### src/rtl/rf_write_arbiter_if.sv
// Write-port bundle between the requesters/clear control and the register-file
// write arbiter: requests, grants, clear handshake and the registered write port.
interface rf_write_arbiter_if #(
  parameter int W = 7
);
  logic         clr_start;
  logic         clr_busy;
  logic [2:0]   req;
  logic [2:0]   gnt;
  logic [3:0]   rd0;
  logic [3:0]   rd1;
  logic [3:0]   rd2;
  logic [W:0]   data0;
  logic [W:0]   data1;
  logic [W:0]   data2;
  logic [3:0]   rf_rd;
  logic [W:0]   rf_data;
  logic         rf_ena;

  modport master (
    output clr_start, req, rd0, rd1, rd2, data0, data1, data2,
    input  clr_busy, gnt, rf_rd, rf_data, rf_ena
  );

  modport slave (
    input  clr_start, req, rd0, rd1, rd2, data0, data1, data2,
    output clr_busy, gnt, rf_rd, rf_data, rf_ena
  );
endinterface

### src/rtl/rf_write_arbiter.sv
// Round-robin arbiter for the single register-file write port, with a hardware
// clear sequence that zeroes r1..rN because the register file has no reset.
module rf_write_arbiter #(
  parameter int W = 7,
  parameter int N = 15
) (
  input  logic             clk,
  input  logic             reset,
  rf_write_arbiter_if.slave bus
);

  localparam logic [3:0] LAST_L = 4'(N);

  typedef enum logic [0:0] {
    ST_ARB   = 1'b0,
    ST_CLEAR = 1'b1
  } state_t;

  state_t     state_r, state_nxt_s;
  logic [1:0] ptr_r, ptr_nxt_s;
  logic [3:0] cnt_r, cnt_nxt_s;
  logic [3:0] rf_rd_r, rf_rd_nxt_s;
  logic [W:0] rf_data_r, rf_data_nxt_s;
  logic       rf_ena_r, rf_ena_nxt_s;
  logic       busy_r, busy_nxt_s;

  logic [2:0] gnt_s;
  logic [3:0] sel_rd_s;
  logic [W:0] sel_data_s;
  logic [1:0] win_ptr_s;

  // Rotating-priority grant; suppressed in reset and while clearing
  always_comb begin
    gnt_s = 3'b000;
    if (reset) begin
      gnt_s = 3'b000;
    end else if (state_r == ST_ARB) begin
      case (ptr_r)
        2'd0: begin
          if (bus.req[0])      gnt_s = 3'b001;
          else if (bus.req[1]) gnt_s = 3'b010;
          else if (bus.req[2]) gnt_s = 3'b100;
          else                 gnt_s = 3'b000;
        end
        2'd1: begin
          if (bus.req[1])      gnt_s = 3'b010;
          else if (bus.req[2]) gnt_s = 3'b100;
          else if (bus.req[0]) gnt_s = 3'b001;
          else                 gnt_s = 3'b000;
        end
        2'd2: begin
          if (bus.req[2])      gnt_s = 3'b100;
          else if (bus.req[0]) gnt_s = 3'b001;
          else if (bus.req[1]) gnt_s = 3'b010;
          else                 gnt_s = 3'b000;
        end
        default: gnt_s = 3'b000;
      endcase
    end else begin
      gnt_s = 3'b000;
    end
  end

  // Winner's address/data and the pointer value that follows it
  always_comb begin
    sel_rd_s   = 4'd0;
    sel_data_s = {(W+1){1'b0}};
    win_ptr_s  = ptr_r;
    case (gnt_s)
      3'b001: begin
        sel_rd_s   = bus.rd0;
        sel_data_s = bus.data0;
        win_ptr_s  = 2'd1;
      end
      3'b010: begin
        sel_rd_s   = bus.rd1;
        sel_data_s = bus.data1;
        win_ptr_s  = 2'd2;
      end
      3'b100: begin
        sel_rd_s   = bus.rd2;
        sel_data_s = bus.data2;
        win_ptr_s  = 2'd0;
      end
      default: begin
        sel_rd_s   = 4'd0;
        sel_data_s = {(W+1){1'b0}};
        win_ptr_s  = ptr_r;
      end
    endcase
  end

  // Next-state and next-output computation for both states
  always_comb begin
    state_nxt_s   = state_r;
    ptr_nxt_s     = ptr_r;
    cnt_nxt_s     = cnt_r;
    rf_rd_nxt_s   = rf_rd_r;
    rf_data_nxt_s = rf_data_r;
    rf_ena_nxt_s  = 1'b0;
    busy_nxt_s    = busy_r;
    case (state_r)
      ST_ARB: begin
        if (gnt_s != 3'b000) begin
          rf_rd_nxt_s   = sel_rd_s;
          rf_data_nxt_s = sel_data_s;
          // A write to r0 is consumed but never reaches the register file
          rf_ena_nxt_s  = (sel_rd_s != 4'd0);
          ptr_nxt_s     = win_ptr_s;
        end else begin
          rf_ena_nxt_s  = 1'b0;
        end
        if (bus.clr_start) begin
          state_nxt_s = ST_CLEAR;
          busy_nxt_s  = 1'b1;
          cnt_nxt_s   = 4'd1;
        end else begin
          state_nxt_s = ST_ARB;
          busy_nxt_s  = 1'b0;
        end
      end
      ST_CLEAR: begin
        rf_ena_nxt_s  = 1'b1;
        rf_rd_nxt_s   = cnt_r;
        rf_data_nxt_s = {(W+1){1'b0}};
        if (cnt_r >= LAST_L) begin
          state_nxt_s = ST_ARB;
          busy_nxt_s  = 1'b0;
          cnt_nxt_s   = 4'd1;
        end else begin
          state_nxt_s = ST_CLEAR;
          busy_nxt_s  = 1'b1;
          cnt_nxt_s   = cnt_r + 4'd1;
        end
      end
      default: begin
        state_nxt_s  = ST_ARB;
        busy_nxt_s   = 1'b0;
        cnt_nxt_s    = 4'd1;
        rf_ena_nxt_s = 1'b0;
      end
    endcase
  end

  // State and registered write-port outputs
  always_ff @(posedge clk) begin
    if (reset) begin
      state_r   <= ST_ARB;
      ptr_r     <= 2'd0;
      cnt_r     <= 4'd1;
      rf_rd_r   <= 4'd0;
      rf_data_r <= {(W+1){1'b0}};
      rf_ena_r  <= 1'b0;
      busy_r    <= 1'b0;
    end else begin
      state_r   <= state_nxt_s;
      ptr_r     <= ptr_nxt_s;
      cnt_r     <= cnt_nxt_s;
      rf_rd_r   <= rf_rd_nxt_s;
      rf_data_r <= rf_data_nxt_s;
      rf_ena_r  <= rf_ena_nxt_s;
      busy_r    <= busy_nxt_s;
    end
  end

  assign bus.gnt      = gnt_s;
  assign bus.rf_rd    = rf_rd_r;
  assign bus.rf_data  = rf_data_r;
  assign bus.rf_ena   = rf_ena_r;
  assign bus.clr_busy = busy_r;

endmodule

### src/flat_wrapper.sv
// flat-port wrapper written by rule: the top's interface ports become plain ports
module rf_write_arbiter_flat 
#(
  parameter int W = 7,
  parameter int N = 15
)
  (clk, reset, bus_clr_start, bus_req, bus_rd0, bus_rd1, bus_rd2, bus_data0, bus_data1, bus_data2, bus_clr_busy, bus_gnt, bus_rf_rd, bus_rf_data, bus_rf_ena);
  rf_write_arbiter_if #(.W(W)) bus_i ();
  input  logic clk;
  input  logic reset;
  input wire logic [$bits(bus_i.clr_start)-1:0] bus_clr_start;
  input wire logic [$bits(bus_i.req)-1:0] bus_req;
  input wire logic [$bits(bus_i.rd0)-1:0] bus_rd0;
  input wire logic [$bits(bus_i.rd1)-1:0] bus_rd1;
  input wire logic [$bits(bus_i.rd2)-1:0] bus_rd2;
  input wire logic [$bits(bus_i.data0)-1:0] bus_data0;
  input wire logic [$bits(bus_i.data1)-1:0] bus_data1;
  input wire logic [$bits(bus_i.data2)-1:0] bus_data2;
  output wire logic [$bits(bus_i.clr_busy)-1:0] bus_clr_busy;
  output wire logic [$bits(bus_i.gnt)-1:0] bus_gnt;
  output wire logic [$bits(bus_i.rf_rd)-1:0] bus_rf_rd;
  output wire logic [$bits(bus_i.rf_data)-1:0] bus_rf_data;
  output wire logic [$bits(bus_i.rf_ena)-1:0] bus_rf_ena;
  assign bus_i.clr_start = bus_clr_start;
  assign bus_i.req = bus_req;
  assign bus_i.rd0 = bus_rd0;
  assign bus_i.rd1 = bus_rd1;
  assign bus_i.rd2 = bus_rd2;
  assign bus_i.data0 = bus_data0;
  assign bus_i.data1 = bus_data1;
  assign bus_i.data2 = bus_data2;
  assign bus_clr_busy = bus_i.clr_busy;
  assign bus_gnt = bus_i.gnt;
  assign bus_rf_rd = bus_i.rf_rd;
  assign bus_rf_data = bus_i.rf_data;
  assign bus_rf_ena = bus_i.rf_ena;
  rf_write_arbiter #(.W(W), .N(N)) u_core (.clk(clk), .reset(reset), .bus(bus_i));
endmodule
### config.mk
export PLATFORM = asap7
export DESIGN_NAME = rf_write_arbiter_flat
export DESIGN_NICKNAME = d
export VERILOG_FILES = /design/src/rtl/rf_write_arbiter_if.sv /design/src/rtl/rf_write_arbiter.sv /design/src/flat_wrapper.sv
export SDC_FILE = /design/constraint.sdc
export NUM_CORES = 1
export LEC_CHECK = 0
export CAP_MARGIN = 20
export CORE_ASPECT_RATIO = 1.4
export CORE_UTILIZATION = 45
export CORNER = TC
export CTS_CLUSTER_SIZE = 24
export DETAILED_ROUTE_END_ITERATION = 7
export DONT_BUFFER_PORTS = 1
export PLACE_DENSITY = 0.72
export SLEW_MARGIN = 20
export SYNTH_ARGS = -nofsm -noshare
export SYNTH_HDL_FRONTEND = slang
export SYNTH_SLANG_ARGS = --single-unit
### constraint.sdc
# times in ps, capacitances in fF
create_clock -name clk -period 290 [get_ports clk]
set_input_delay 29 -clock clk [delete_from_list [all_inputs] [get_ports clk]]
set_output_delay 29 -clock clk [all_outputs]
set_load 5 [all_outputs]
==> impl_metrics.env, run 1 <==
export IMPL_cts_htree_levels=1
export IMPL_final_hold_worst_slack_ps=-0.210
export IMPL_min_delay_path_depth=2
export IMPL_yosys_register_bits=20
export IMPL_worst_ir_drop_vdd_mv=3.46
export IMPL_starting_density_of_the_core_pct=46.0
export IMPL_core_region_area_um2=35.6
export IMPL_detail_route_wirelength_m2_um=119
export IMPL_reg2reg_depth=9
export IMPL_cts_sink_count=20
export IMPL_max_slew_margin_pct=81.5
export IMPL_detail_route_iter0_violations=52
export IMPL_ys_warnings_count=1
export IMPL_finish_net_count=179
export IMPL_synth_area_um2=16.4
export IMPL_timing_final_hold_violations=1
export IMPL_die_x_um=7.10
export IMPL_worst_skew_pair_late_latency_ps=46
export IMPL_power_frac_comb_pct=31.5
export IMPL_final_area_um2=19.2
export IMPL_m3_wirelength_um=160
export IMPL_num_vias=1245
export IMPL_timing_max_transition_violations_final=0
export IMPL_detail_route_drc_violations=0
export IMPL_path_clk_slew_ps=34
export IMPL_clock_tree_root_cell="BUFx2_ASAP7_75t_R"
export IMPL_layout_drive_gt1_share_pct=50.4
export IMPL_power_clock_fraction_pct=18.5
export IMPL_rsz0062_at_grt="yes"
export IMPL_synth_cell_type_count=29
export IMPL_r2r_start="u_core.ptr_r[0]"
export IMPL_dominantRegCellSynth="DFFHQNx1_ASAP7_75t_R"
export IMPL_post_synth_top_area_fraction_pct=35.6
export IMPL_design_die_area_um2=64.9
export IMPL_seq_power_share_pct=50.1
export IMPL_cts_buffer_depth=2
export IMPL_first_global_vias=1293
export IMPL_gp_congestion=0.548
export IMPL_postSynthNetCount=168
export IMPL_critPathRequiredTime_ps=325
export IMPL_netSwitchingPower_w=0.0000616
export IMPL_synth_avg_cell_area_um2=0.130
export IMPL_die_h_um=9.14
export IMPL_totalPowerFinal_w=0.000190
export IMPL_grt_max_degree=19
export IMPL_wl_per_cell_um=1.96
export IMPL_synthMostInstantiatedCell="OA21x2_ASAP7_75t_R"
export IMPL_synth_async_reset_ratio_pct=0
export IMPL_ant_nets=0
export IMPL_ioPinCount=59
export IMPL_clock_fmax_mhz=3390
export IMPL_worst_setup_path_type="flop to flop"
export IMPL_p_leak_nw=16.7
export IMPL_cap_violations=0
export IMPL_violated_checks="hold timing, setup timing"
export IMPL_route_m4_wl_um=46
export IMPL_finalWirelength_um=366
export IMPL_sequential_to_total_area_share_from_yosys_stat_pct=35.6
export IMPL_count_of_inserted_antenna_diode_cells=0
export IMPL_fillers=186
export IMPL_synth_commonest_cells="OA21x2_ASAP7_75t_R, DFFHQNx1_ASAP7_75t_R, INVx1_ASAP7_75t_R"
export IMPL_finalSetupTns_ps=-12.2
export IMPL_route_top_layer_used="M5"
export IMPL_power_density_cell_area_nw_per_um2=9890
export IMPL_min_period_over_period_pct=102
export IMPL_hold_class="primary input to flop"
export IMPL_avgViaCountPerCell=6.66
export IMPL_grt_use_total_pct=6.74
export IMPL_wire_length_of_the_first_global_routing_pass_um=570
export IMPL_syn_instance_count=126
export IMPL_post_dp_cell_area_um2=17.9
export IMPL_setup_worst_path_start_class="flop"
export IMPL_tightest_slew_ps=59.2
export IMPL_total_half_perimeter_wirelength_after_legalization_and_detailed_placement_um=283
export IMPL_cts_inserted_buffers=3
export IMPL_setup_violations=5
export IMPL_power_internal_w=0.000129
export IMPL_power_share_switching_pct=32.4
export IMPL_cell_type_with_the_highest_aggregate_area_in_the_netlist="DFFHQNx1_ASAP7_75t_R"
export IMPL_cp_data_arrival_time_ps=330
export IMPL_fin_crit_ps=295
export IMPL_detailedRoute_firstPassIterationCount=3
export IMPL_grt_overflow_total=0
export IMPL_placement_io_buffers=0
export IMPL_syn2layout_area_growth_pct=17.2
export IMPL_yosys_top_cells_area="DFFHQNx1_ASAP7_75t_R, OA21x2_ASAP7_75t_R, AO222x2_ASAP7_75t_R, INVx1_ASAP7_75t_R, BUFx2_ASAP7_75t_R"
export IMPL_worstSetupStartpoint="u_core.ptr_r[0]"
export IMPL_cts_tree="done"
export IMPL_outcome="finished, violations left"
export IMPL_end_kind="flop"
export IMPL_worst_slack_ps=-4.57
export IMPL_cp_max_fo=8
export IMPL_clock_skew_ps=4.04
export IMPL_count_of_standard_cell_rows=26
export IMPL_min_delay_start="reset"
final timing paths:
check / to / slack, ps
max: u_core.bus.rf_rd[2] / -5
max reg2reg: u_core.bus.rf_rd[2] / -5
min reg2reg: u_core.bus.rf_rd[3] / 59
min: u_core.ptr_r[1] / -0.2
state kept, by name, indices dropped and copies added (netlist names):
signal              flops
u_core.cnt_r            4
u_core.state_r          1
u_core.bus.rf_rd        4
u_core.ptr_r            2
u_core.bus.rf_data      8
u_core.bus.rf_ena       1
metrics by stage:
stage / utilization (%) / cells / hold WS, ps / worst slack (ps)
after floorplan: - / 126 / 39.7 / 6.73
after global placement: 50.4 / 177 / 25.2 / 5.92
after detailed placement: 50.4 / 177 / 25.1 / -1.29
after CTS: 52.6 / 183 / 0.875 / 0.441
after global routing: 54.0 / 187 / 0.0243 / -9.53
final: 54.0 / 187 / -0.210 / -4.57
worst max-delay path, stage by stage, from the launching register on:
cell	delay, ps
DFFHQNx1_ASAP7_75t_R	70
NAND2x1_ASAP7_75t_R	18
AND3x1_ASAP7_75t_R	20
OA211x2_ASAP7_75t_R	36
NAND2x2_ASAP7_75t_R	18
INVx3_ASAP7_75t_R	15
OR4x1_ASAP7_75t_R	42
BUFx6f_ASAP7_75t_R	25
OAI22x1_ASAP7_75t_R	14
OA21x2_ASAP7_75t_R	25
final cells by class:
type	count	area [um^2]	share of cell area, %
Clock buffer	3	0.219	1.14
Timing Repair Buffer	16	1.59	8.26
Tap cell	52	1.52	7.88
Multi-Input combinational cell	74	9.04	47.0
Sequential cell	20	5.83	30.3
Inverter	22	1.04	5.38
routing by layer:
layer	GRT usage (%)	vias up
M1	-	475
M2	12.4	643
M3	12.1	93
M4	4.27	34
M5	4.57	0
M6	0	0
M7	0	-
cells by family (layout without fill, tap and decap cells):
family | count (synthesis) | after routing | synth area share [%]
DFF | 20 | 20 | 35.6
buffers and inverters | 32 | 41 | 11.6
xor gates and xnor gates | 3 | 3 | 2.93
and+or+nand+nor | 23 | 23 | 13.4
AOI/OAI and AO/OA | 48 | 48 | 36.5
layout by cell type, fill, tap and decap left out, drive strengths merged:
cell,n
AO21,3
AOI21,1
OR5,1
AND3,3
AOI211,1
AOI22,1
XOR2,1
AND4,2
DFFHQN,20
OA211,2
OR3,4
AO22,1
XNOR2,2
OAI22,3
NAND2,3
OR2,2
NOR2,4
INV,22
OA21,24
OAI21,1
BUF,19
OR4,1
AND5,2
AO222,11
AND2,1
power by group through the flow:
stage	Sequential, W	Combinational (W)	Clock, W
after detailed placement	0.0000987	0.0000556	0
after floorplan	0.0000980	0.0000522	0
final	0.0000952	0.0000598	0.0000351
after global placement	0.0000987	0.0000553	0
after CTS	0.0000952	0.0000582	0.0000351
after global routing	0.0000956	0.0000622	0.0000375
what timing repair did:
item,CTS,global route
setup buffers,0,3
resized for setup,3,6
hold buffers,2,1
setup endpoints to repair,6,14
pin swaps,3,6
hold endpoints to repair,9,2
cloned,1,0
Power figures use the tool's default switching activity.
==> run 2: changes to the inputs <==
--- a/config.mk
+++ b/config.mk
@@ -12,7 +12,7 @@
 export CTS_CLUSTER_SIZE = 24
 export DETAILED_ROUTE_END_ITERATION = 7
 export DONT_BUFFER_PORTS = 1
-export PLACE_DENSITY = 0.72
+export PLACE_DENSITY = 0.7
 export SLEW_MARGIN = 20
 export SYNTH_ARGS = -nofsm -noshare
 export SYNTH_HDL_FRONTEND = slang
==> constraint.sdc (replaced) <==
# times in ps, capacitances in fF
create_clock -name clk -period 340 [get_ports clk]
set_input_delay 34 -clock clk [delete_from_list [all_inputs] [get_ports clk]]
set_output_delay 34 -clock clk [all_outputs]
set_load 5 [all_outputs]
==> run 2 against run 1 <==
The flow now finishes without violations. Hold slack improved by 6.3 ps. Maximum frequency down 9.5%. Critical path depth fell by 1. Clock power shrank 16%. Core utilization shrank 3.9 points. Cell area shrank 7.2%. Flip-flop and latch count did not move. Critical path type unchanged. Largest power group unchanged. Highest routed layer unchanged.
==> impl_metrics.env, run 2 (synthesis gave the netlist of run 1 again) <==
export IMPL_outcome="finished, final reports clean"
export IMPL_post_dp_cell_area_um2=17.5
export IMPL_count_of_inserted_antenna_diode_cells=0
export IMPL_mostFrequentLayoutCells="OA21x2_ASAP7_75t_R, INVx1_ASAP7_75t_R, DFFHQNx1_ASAP7_75t_R, AO222x2_ASAP7_75t_R"
export IMPL_min_delay_start="reset"
export IMPL_crit_family="simple AND/OR/NAND/NOR gates"
export IMPL_hold_class="primary input to flop"
export IMPL_max_slew_margin_pct=69.4
export IMPL_core_region_area_um2=35.6
export IMPL_ant_nets=0
export IMPL_reg2reg_to="u_core.bus.rf_rd[2]"
export IMPL_design_die_area_um2=64.9
export IMPL_starting_density_of_the_core_pct=46.0
export IMPL_cap_violations=0
export IMPL_detail_route_drc_violations=0
export IMPL_detail_route_iter0_violations=15
export IMPL_totalPowerFinal_w=0.000157
export IMPL_grt_max_degree=19
export IMPL_critPathRequiredTime_ps=375
export IMPL_worst_slack_ps=14.6
export IMPL_largest_register_ff_count=8
export IMPL_die_x_um=7.10
export IMPL_placement_io_buffers=0
export IMPL_avgViaCountPerCell=6.75
export IMPL_end_kind="flop"
export IMPL_cts_sink_count=20
export IMPL_wl_per_cell_um=2.06
export IMPL_post_place_ws_ps=16.9
export IMPL_fin_crit_ps=325
export IMPL_total_half_perimeter_wirelength_after_legalization_and_detailed_placement_um=297
export IMPL_worst_skew_pair_late_latency_ps=46
export IMPL_detail_route_wirelength_m2_um=116
export IMPL_slowest_stage="OR4x1_ASAP7_75t_R"
export IMPL_die_h_um=9.14
export IMPL_cts_tree="done"
export IMPL_worst_setup_path_type="flop to flop"
export IMPL_cts_resized=0
export IMPL_wire_length_of_the_first_global_routing_pass_um=564
export IMPL_rsz0062_at_grt="no"
export IMPL_clock_tree_root_cell="BUFx2_ASAP7_75t_R"
export IMPL_min_delay_path_depth=2
export IMPL_detailedRoute_firstPassIterationCount=2
export IMPL_setup_violations=0
export IMPL_ioPinCount=59
export IMPL_crit_path_cell_trace="INVx1 -> NOR2x1 -> OA211x2 -> NAND2x2 -> INVx2 -> OR4x1 -> OAI22x1 -> OA21x2"
export IMPL_cts_inserted_buffers=3
export IMPL_grt_overflow_total=0
export IMPL_finalWirelength_um=366
export IMPL_syn2layout_area_growth_pct=8.80
export IMPL_reg2reg_depth=8
export IMPL_min_period_over_period_pct=95.7
export IMPL_cp_data_arrival_time_ps=361
export IMPL_layout_drive_gt1_share_pct=44.4
export IMPL_hold_path_end="u_core.ptr_r[1]"
export IMPL_path_clk_slew_ps=32
export IMPL_route_m4_wl_um=50
export IMPL_m3_wirelength_um=172
export IMPL_final_area_um2=17.8
export IMPL_ff2ff_setup_slack_ps=15
export IMPL_crit_buf_inv=2
export IMPL_clock_skew_ps=3.19
export IMPL_count_of_standard_cell_rows=26
export IMPL_power_density_cell_area_nw_per_um2=8790
export IMPL_commonest_non_fill_non_tap_cell_in_the_layout="OA21x2_ASAP7_75t_R"
export IMPL_setup_worst_path_start_class="flop"
export IMPL_finish_net_count=170
export IMPL_cts_buffer_depth=2
export IMPL_gp_congestion=0.572
export IMPL_grt_use_total_pct=6.81
export IMPL_cp_max_fo=12
export IMPL_p_leak_nw=14.8
export IMPL_cts_htree_levels=1
export IMPL_clock_fmax_mhz=3070
export IMPL_slowest_delay_ps=77
export IMPL_final_core_utilization_pct=50.1
export IMPL_first_global_vias=1208
export IMPL_finalSetupTns_ps=0
export IMPL_worst_ir_drop_vdd_mv=2.75
export IMPL_num_vias=1201
export IMPL_r2r_start="u_core.ptr_r[0]"
export IMPL_timing_max_transition_violations_final=0
export IMPL_timing_final_hold_violations=0
export IMPL_tightest_slew_ps=97.8
[run 2: changes by cell type in the layout (fill, tap and decap cells not counted), sizes merged]
cell / previous run / this run
BUF: 19 / 10
[run 2: how the worst max path moves through the flow]
stage | slack [ps] | to | cells after the start | from
2_1_floorplan | 57 | u_core.bus.rf_rd[0] | 9 | u_core.ptr_r[0]
3_3_place_gp | 28 | u_core.bus.rf_rd[1] | 8 | u_core.ptr_r[0]
3_5_place_dp | 17 | u_core.bus.rf_rd[2] | 8 | u_core.ptr_r[0]
4_1_cts | 16 | u_core.bus.rf_rd[2] | 8 | u_core.ptr_r[0]
5_1_grt | 5 | u_core.bus.rf_rd[2] | 8 | u_core.ptr_r[0]
6_report | 15 | u_core.bus.rf_rd[2] | 8 | u_core.ptr_r[0]
[run 2: worst register-to-register path, stage by stage (launching register included)]
cell	delay, ps
DFFHQNx1_ASAP7_75t_R	68
INVx1_ASAP7_75t_R	22
NOR2x1_ASAP7_75t_R	12
OA211x2_ASAP7_75t_R	38
NAND2x2_ASAP7_75t_R	16
INVx2_ASAP7_75t_R	21
OR4x1_ASAP7_75t_R	77
OAI22x1_ASAP7_75t_R	33
OA21x2_ASAP7_75t_R	28
[run 2: where the power goes]
group           total, W  switching (W)  internal [W]
Sequential     0.0000811     0.00000352     0.0000776
Combinational  0.0000462      0.0000271     0.0000191
Clock          0.0000296      0.0000203    0.00000925
[run 2: what timing repair did]
item | 4_1_cts | 5_1_grt
setup buffers | 0 | 0
hold endpoints to repair | 6 | 0
hold buffers | 2 | 0
[run 2: routing by layer]
| layer | GRT usage, % | up-vias | part of all wire (%) |
|---|---|---|---|
| M1 | - | 457 | - |
| M5 | 3.38 | 0 | 7.1 |
| M4 | 4.40 | 29 | 14 |
| M6 | 0 | 0 | 0 |
| M7 | 0 | - | 0 |
| M3 | 13.5 | 93 | 47 |
| M2 | 12.0 | 622 | 32 |
[run 2: area by class of cell]
type / instances / area, um^2
Clock buffer: 3 / 0.219
Fill cell: 204 / 17.8
Inverter: 22 / 1.02
Multi-Input combinational cell: 74 / 8.68
Sequential cell: 20 / 5.83
Tap cell: 52 / 1.52
Timing Repair Buffer: 7 / 0.583
[run 2: per-stage QoR]
| stage | hold slack (ps) | std cells |
|---|---|---|
| floorplan | 44.7 | 126 |
| global placement | 30.4 | 173 |
| detailed placement | 29.7 | 173 |
| CTS | 5.05 | 178 |
| global route | 4.61 | 178 |
| finish | 6.07 | 178 |
==> run 3: changes to the inputs <==
==> constraint.sdc (replaced) <==
# times in ps, capacitances in fF
create_clock -name clk -period 340 [get_ports clk]
set_input_delay 34 -clock clk [delete_from_list [all_inputs] [get_ports clk]]
set_output_delay 34 -clock clk [all_outputs]
set_load 2 [all_outputs]
==> run 3 against run 2 <==
Hold slack worse by 4.6 ps. Flip-flop and latch count stayed put. First-iteration DRC count rose by 47%. Clock power barely moved. Global-route usage is essentially flat.
==> impl_metrics.env, run 3 (synthesis gave the netlist of run 1 again) <==
export IMPL_ant_nets=0
export IMPL_wire_length_of_the_first_global_routing_pass_um=572
export IMPL_reg2reg_depth=8
export IMPL_end_kind="flop"
export IMPL_reg2reg_to="u_core.bus.rf_rd[2]"
export IMPL_detail_route_wirelength_m2_um=113
export IMPL_cts_htree_levels=1
export IMPL_worst_slack_ps=13.2
export IMPL_clock_fmax_mhz=3060
export IMPL_cts_buffer_depth=2
export IMPL_slowest_delay_ps=77
export IMPL_p_leak_nw=14.7
export IMPL_syn2layout_area_growth_pct=8.71
export IMPL_crit_path_cell_trace="INVx1 -> NOR2x1 -> OA211x2 -> NAND2x2 -> INVx2 -> OR4x1 -> OAI22x1 -> OA21x2"
export IMPL_core_region_area_um2=35.6
export IMPL_clock_skew_ps=3.15
export IMPL_grt_max_degree=19
export IMPL_finalSetupTns_ps=0
export IMPL_detail_route_drc_violations=0
export IMPL_placement_io_buffers=0
export IMPL_die_h_um=9.14
export IMPL_final_core_utilization_pct=50.0
export IMPL_worstSetupStartpoint="u_core.ptr_r[0]"
export IMPL_count_of_inserted_antenna_diode_cells=0
export IMPL_cts_inserted_buffers=3
export IMPL_path_clk_slew_ps=33
export IMPL_avgViaCountPerCell=6.76
export IMPL_tightest_slew_ps=98.4
export IMPL_design_die_area_um2=64.9
export IMPL_total_half_perimeter_wirelength_after_legalization_and_detailed_placement_um=300
export IMPL_slowest_stage="OR4x1_ASAP7_75t_R"
export IMPL_max_slew_margin_pct=69.3
export IMPL_grt_use_total_pct=6.85
export IMPL_totalPowerFinal_w=0.000151
export IMPL_outcome="finished, final reports clean"
export IMPL_capture_point_of_the_critical_path="u_core.bus.rf_rd[2]"
export IMPL_final_area_um2=17.8
export IMPL_r2r_start="u_core.ptr_r[0]"
export IMPL_post_dp_cell_area_um2=17.4
export IMPL_first_global_vias=1227
export IMPL_cts_resized=0
export IMPL_setup_violations=0
export IMPL_worst_ir_drop_vdd_mv=2.06
export IMPL_post_place_ws_ps=14.7
export IMPL_detailedRoute_firstPassIterationCount=3
export IMPL_commonest_non_fill_non_tap_cell_in_the_layout="OA21x2_ASAP7_75t_R"
export IMPL_gp_congestion=0.568
export IMPL_cts_tree="done"
export IMPL_layout_drive_gt1_share_pct=44.4
export IMPL_cts_setup_buffers=0
export IMPL_min_period_over_period_pct=96.1
export IMPL_detail_route_iter0_violations=22
export IMPL_setup_worst_path_start_class="flop"
export IMPL_timing_final_hold_violations=0
export IMPL_hold_class="primary input to flop"
export IMPL_starting_density_of_the_core_pct=46.0
export IMPL_wl_per_cell_um=2.06
export IMPL_worst_setup_path_type="flop to flop"
export IMPL_worst_skew_pair_late_latency_ps=45
export IMPL_finalWirelength_um=366
export IMPL_power_density_cell_area_nw_per_um2=8440
export IMPL_clock_tree_root_cell="BUFx2_ASAP7_75t_R"
export IMPL_cp_max_fo=12
export IMPL_largest_register_ff_count=8
export IMPL_timing_max_transition_violations_final=0
export IMPL_die_x_um=7.10
export IMPL_ff2ff_setup_slack_ps=13
export IMPL_cts_sink_count=20
export IMPL_ioPinCount=59
export IMPL_m3_wirelength_um=165
export IMPL_cap_violations=0
export IMPL_grt_overflow_total=0
export IMPL_count_of_standard_cell_rows=26
export IMPL_cp_data_arrival_time_ps=362
export IMPL_route_m4_wl_um=56
export IMPL_finish_net_count=170
export IMPL_fin_crit_ps=327
export IMPL_rsz0062_at_grt="no"
export IMPL_mostFrequentLayoutCells="OA21x2_ASAP7_75t_R, INVx1_ASAP7_75t_R, DFFHQNx1_ASAP7_75t_R, AO222x2_ASAP7_75t_R, BUFx2_ASAP7_75t_R"
export IMPL_num_vias=1204
export IMPL_critPathRequiredTime_ps=376
run 3: cell types whose count changed in the layout (fill, tap and decap cells not counted):
cell,before,now
BUFx3_ASAP7_75t_R,5,4
BUFx2_ASAP7_75t_R,5,6
run 3: metrics by stage:
step	hold slack [ps]	cells
final	1.47	178
after floorplan	44.7	126
after global routing	0.867	178
after global placement	30.2	172
after detailed placement	30.3	172
after CTS	0.943	178
run 3: cell type report:
type	count	area, um^2
Fill cell	192	17.8
Multi-Input combinational cell	74	8.68
Sequential cell	20	5.83
Tap cell	52	1.52
Inverter	22	1.02
Timing Repair Buffer	7	0.569
Clock buffer	3	0.219
run 3: metal layers:
layer	part of all wire, %	global-route usage (%)	vias to the layer above
M4	15	5.17	33
M7	0	0	-
M3	45	13.7	99
M6	0	0	0
M2	31	11.6	615
M1	-	-	457
M5	8.2	3.13	0
run 3: worst min-delay path by stage:
stage | endpoint | slack, ps | depth (start not counted) | startpoint
3_3_place_gp | u_core.ptr_r[1] | 30 | 1 | reset
3_5_place_dp | u_core.ptr_r[1] | 30 | 1 | reset
6_report | u_core.ptr_r[1] | 1 | 2 | reset
2_1_floorplan | u_core.state_r | 45 | 1 | bus_clr_start
5_1_grt | u_core.ptr_r[1] | 0.9 | 2 | reset
4_1_cts | u_core.ptr_r[1] | 0.9 | 2 | reset
run 3: critical path: cells and delay by family (launching register included):
family / cells / cell delay (ps)
and+or+nand+nor: 3 / 106
buffers and inverters: 2 / 43
AOI/OAI and AO/OA: 3 / 97
DFF: 1 / 69
run 3: power by group:
group	leakage, nW	internal, W	total (W)	switching, W
registers	4.49	0.0000776	0.0000815	0.00000386
logic	10.0	0.0000189	0.0000394	0.0000204
clock network	0.205	0.00000926	0.0000297	0.0000205
run 3: repair_timing:
item                       4_1_cts  5_1_grt
setup endpoints to repair        0        0
hold endpoints to repair         5        0
hold buffers                     3        0
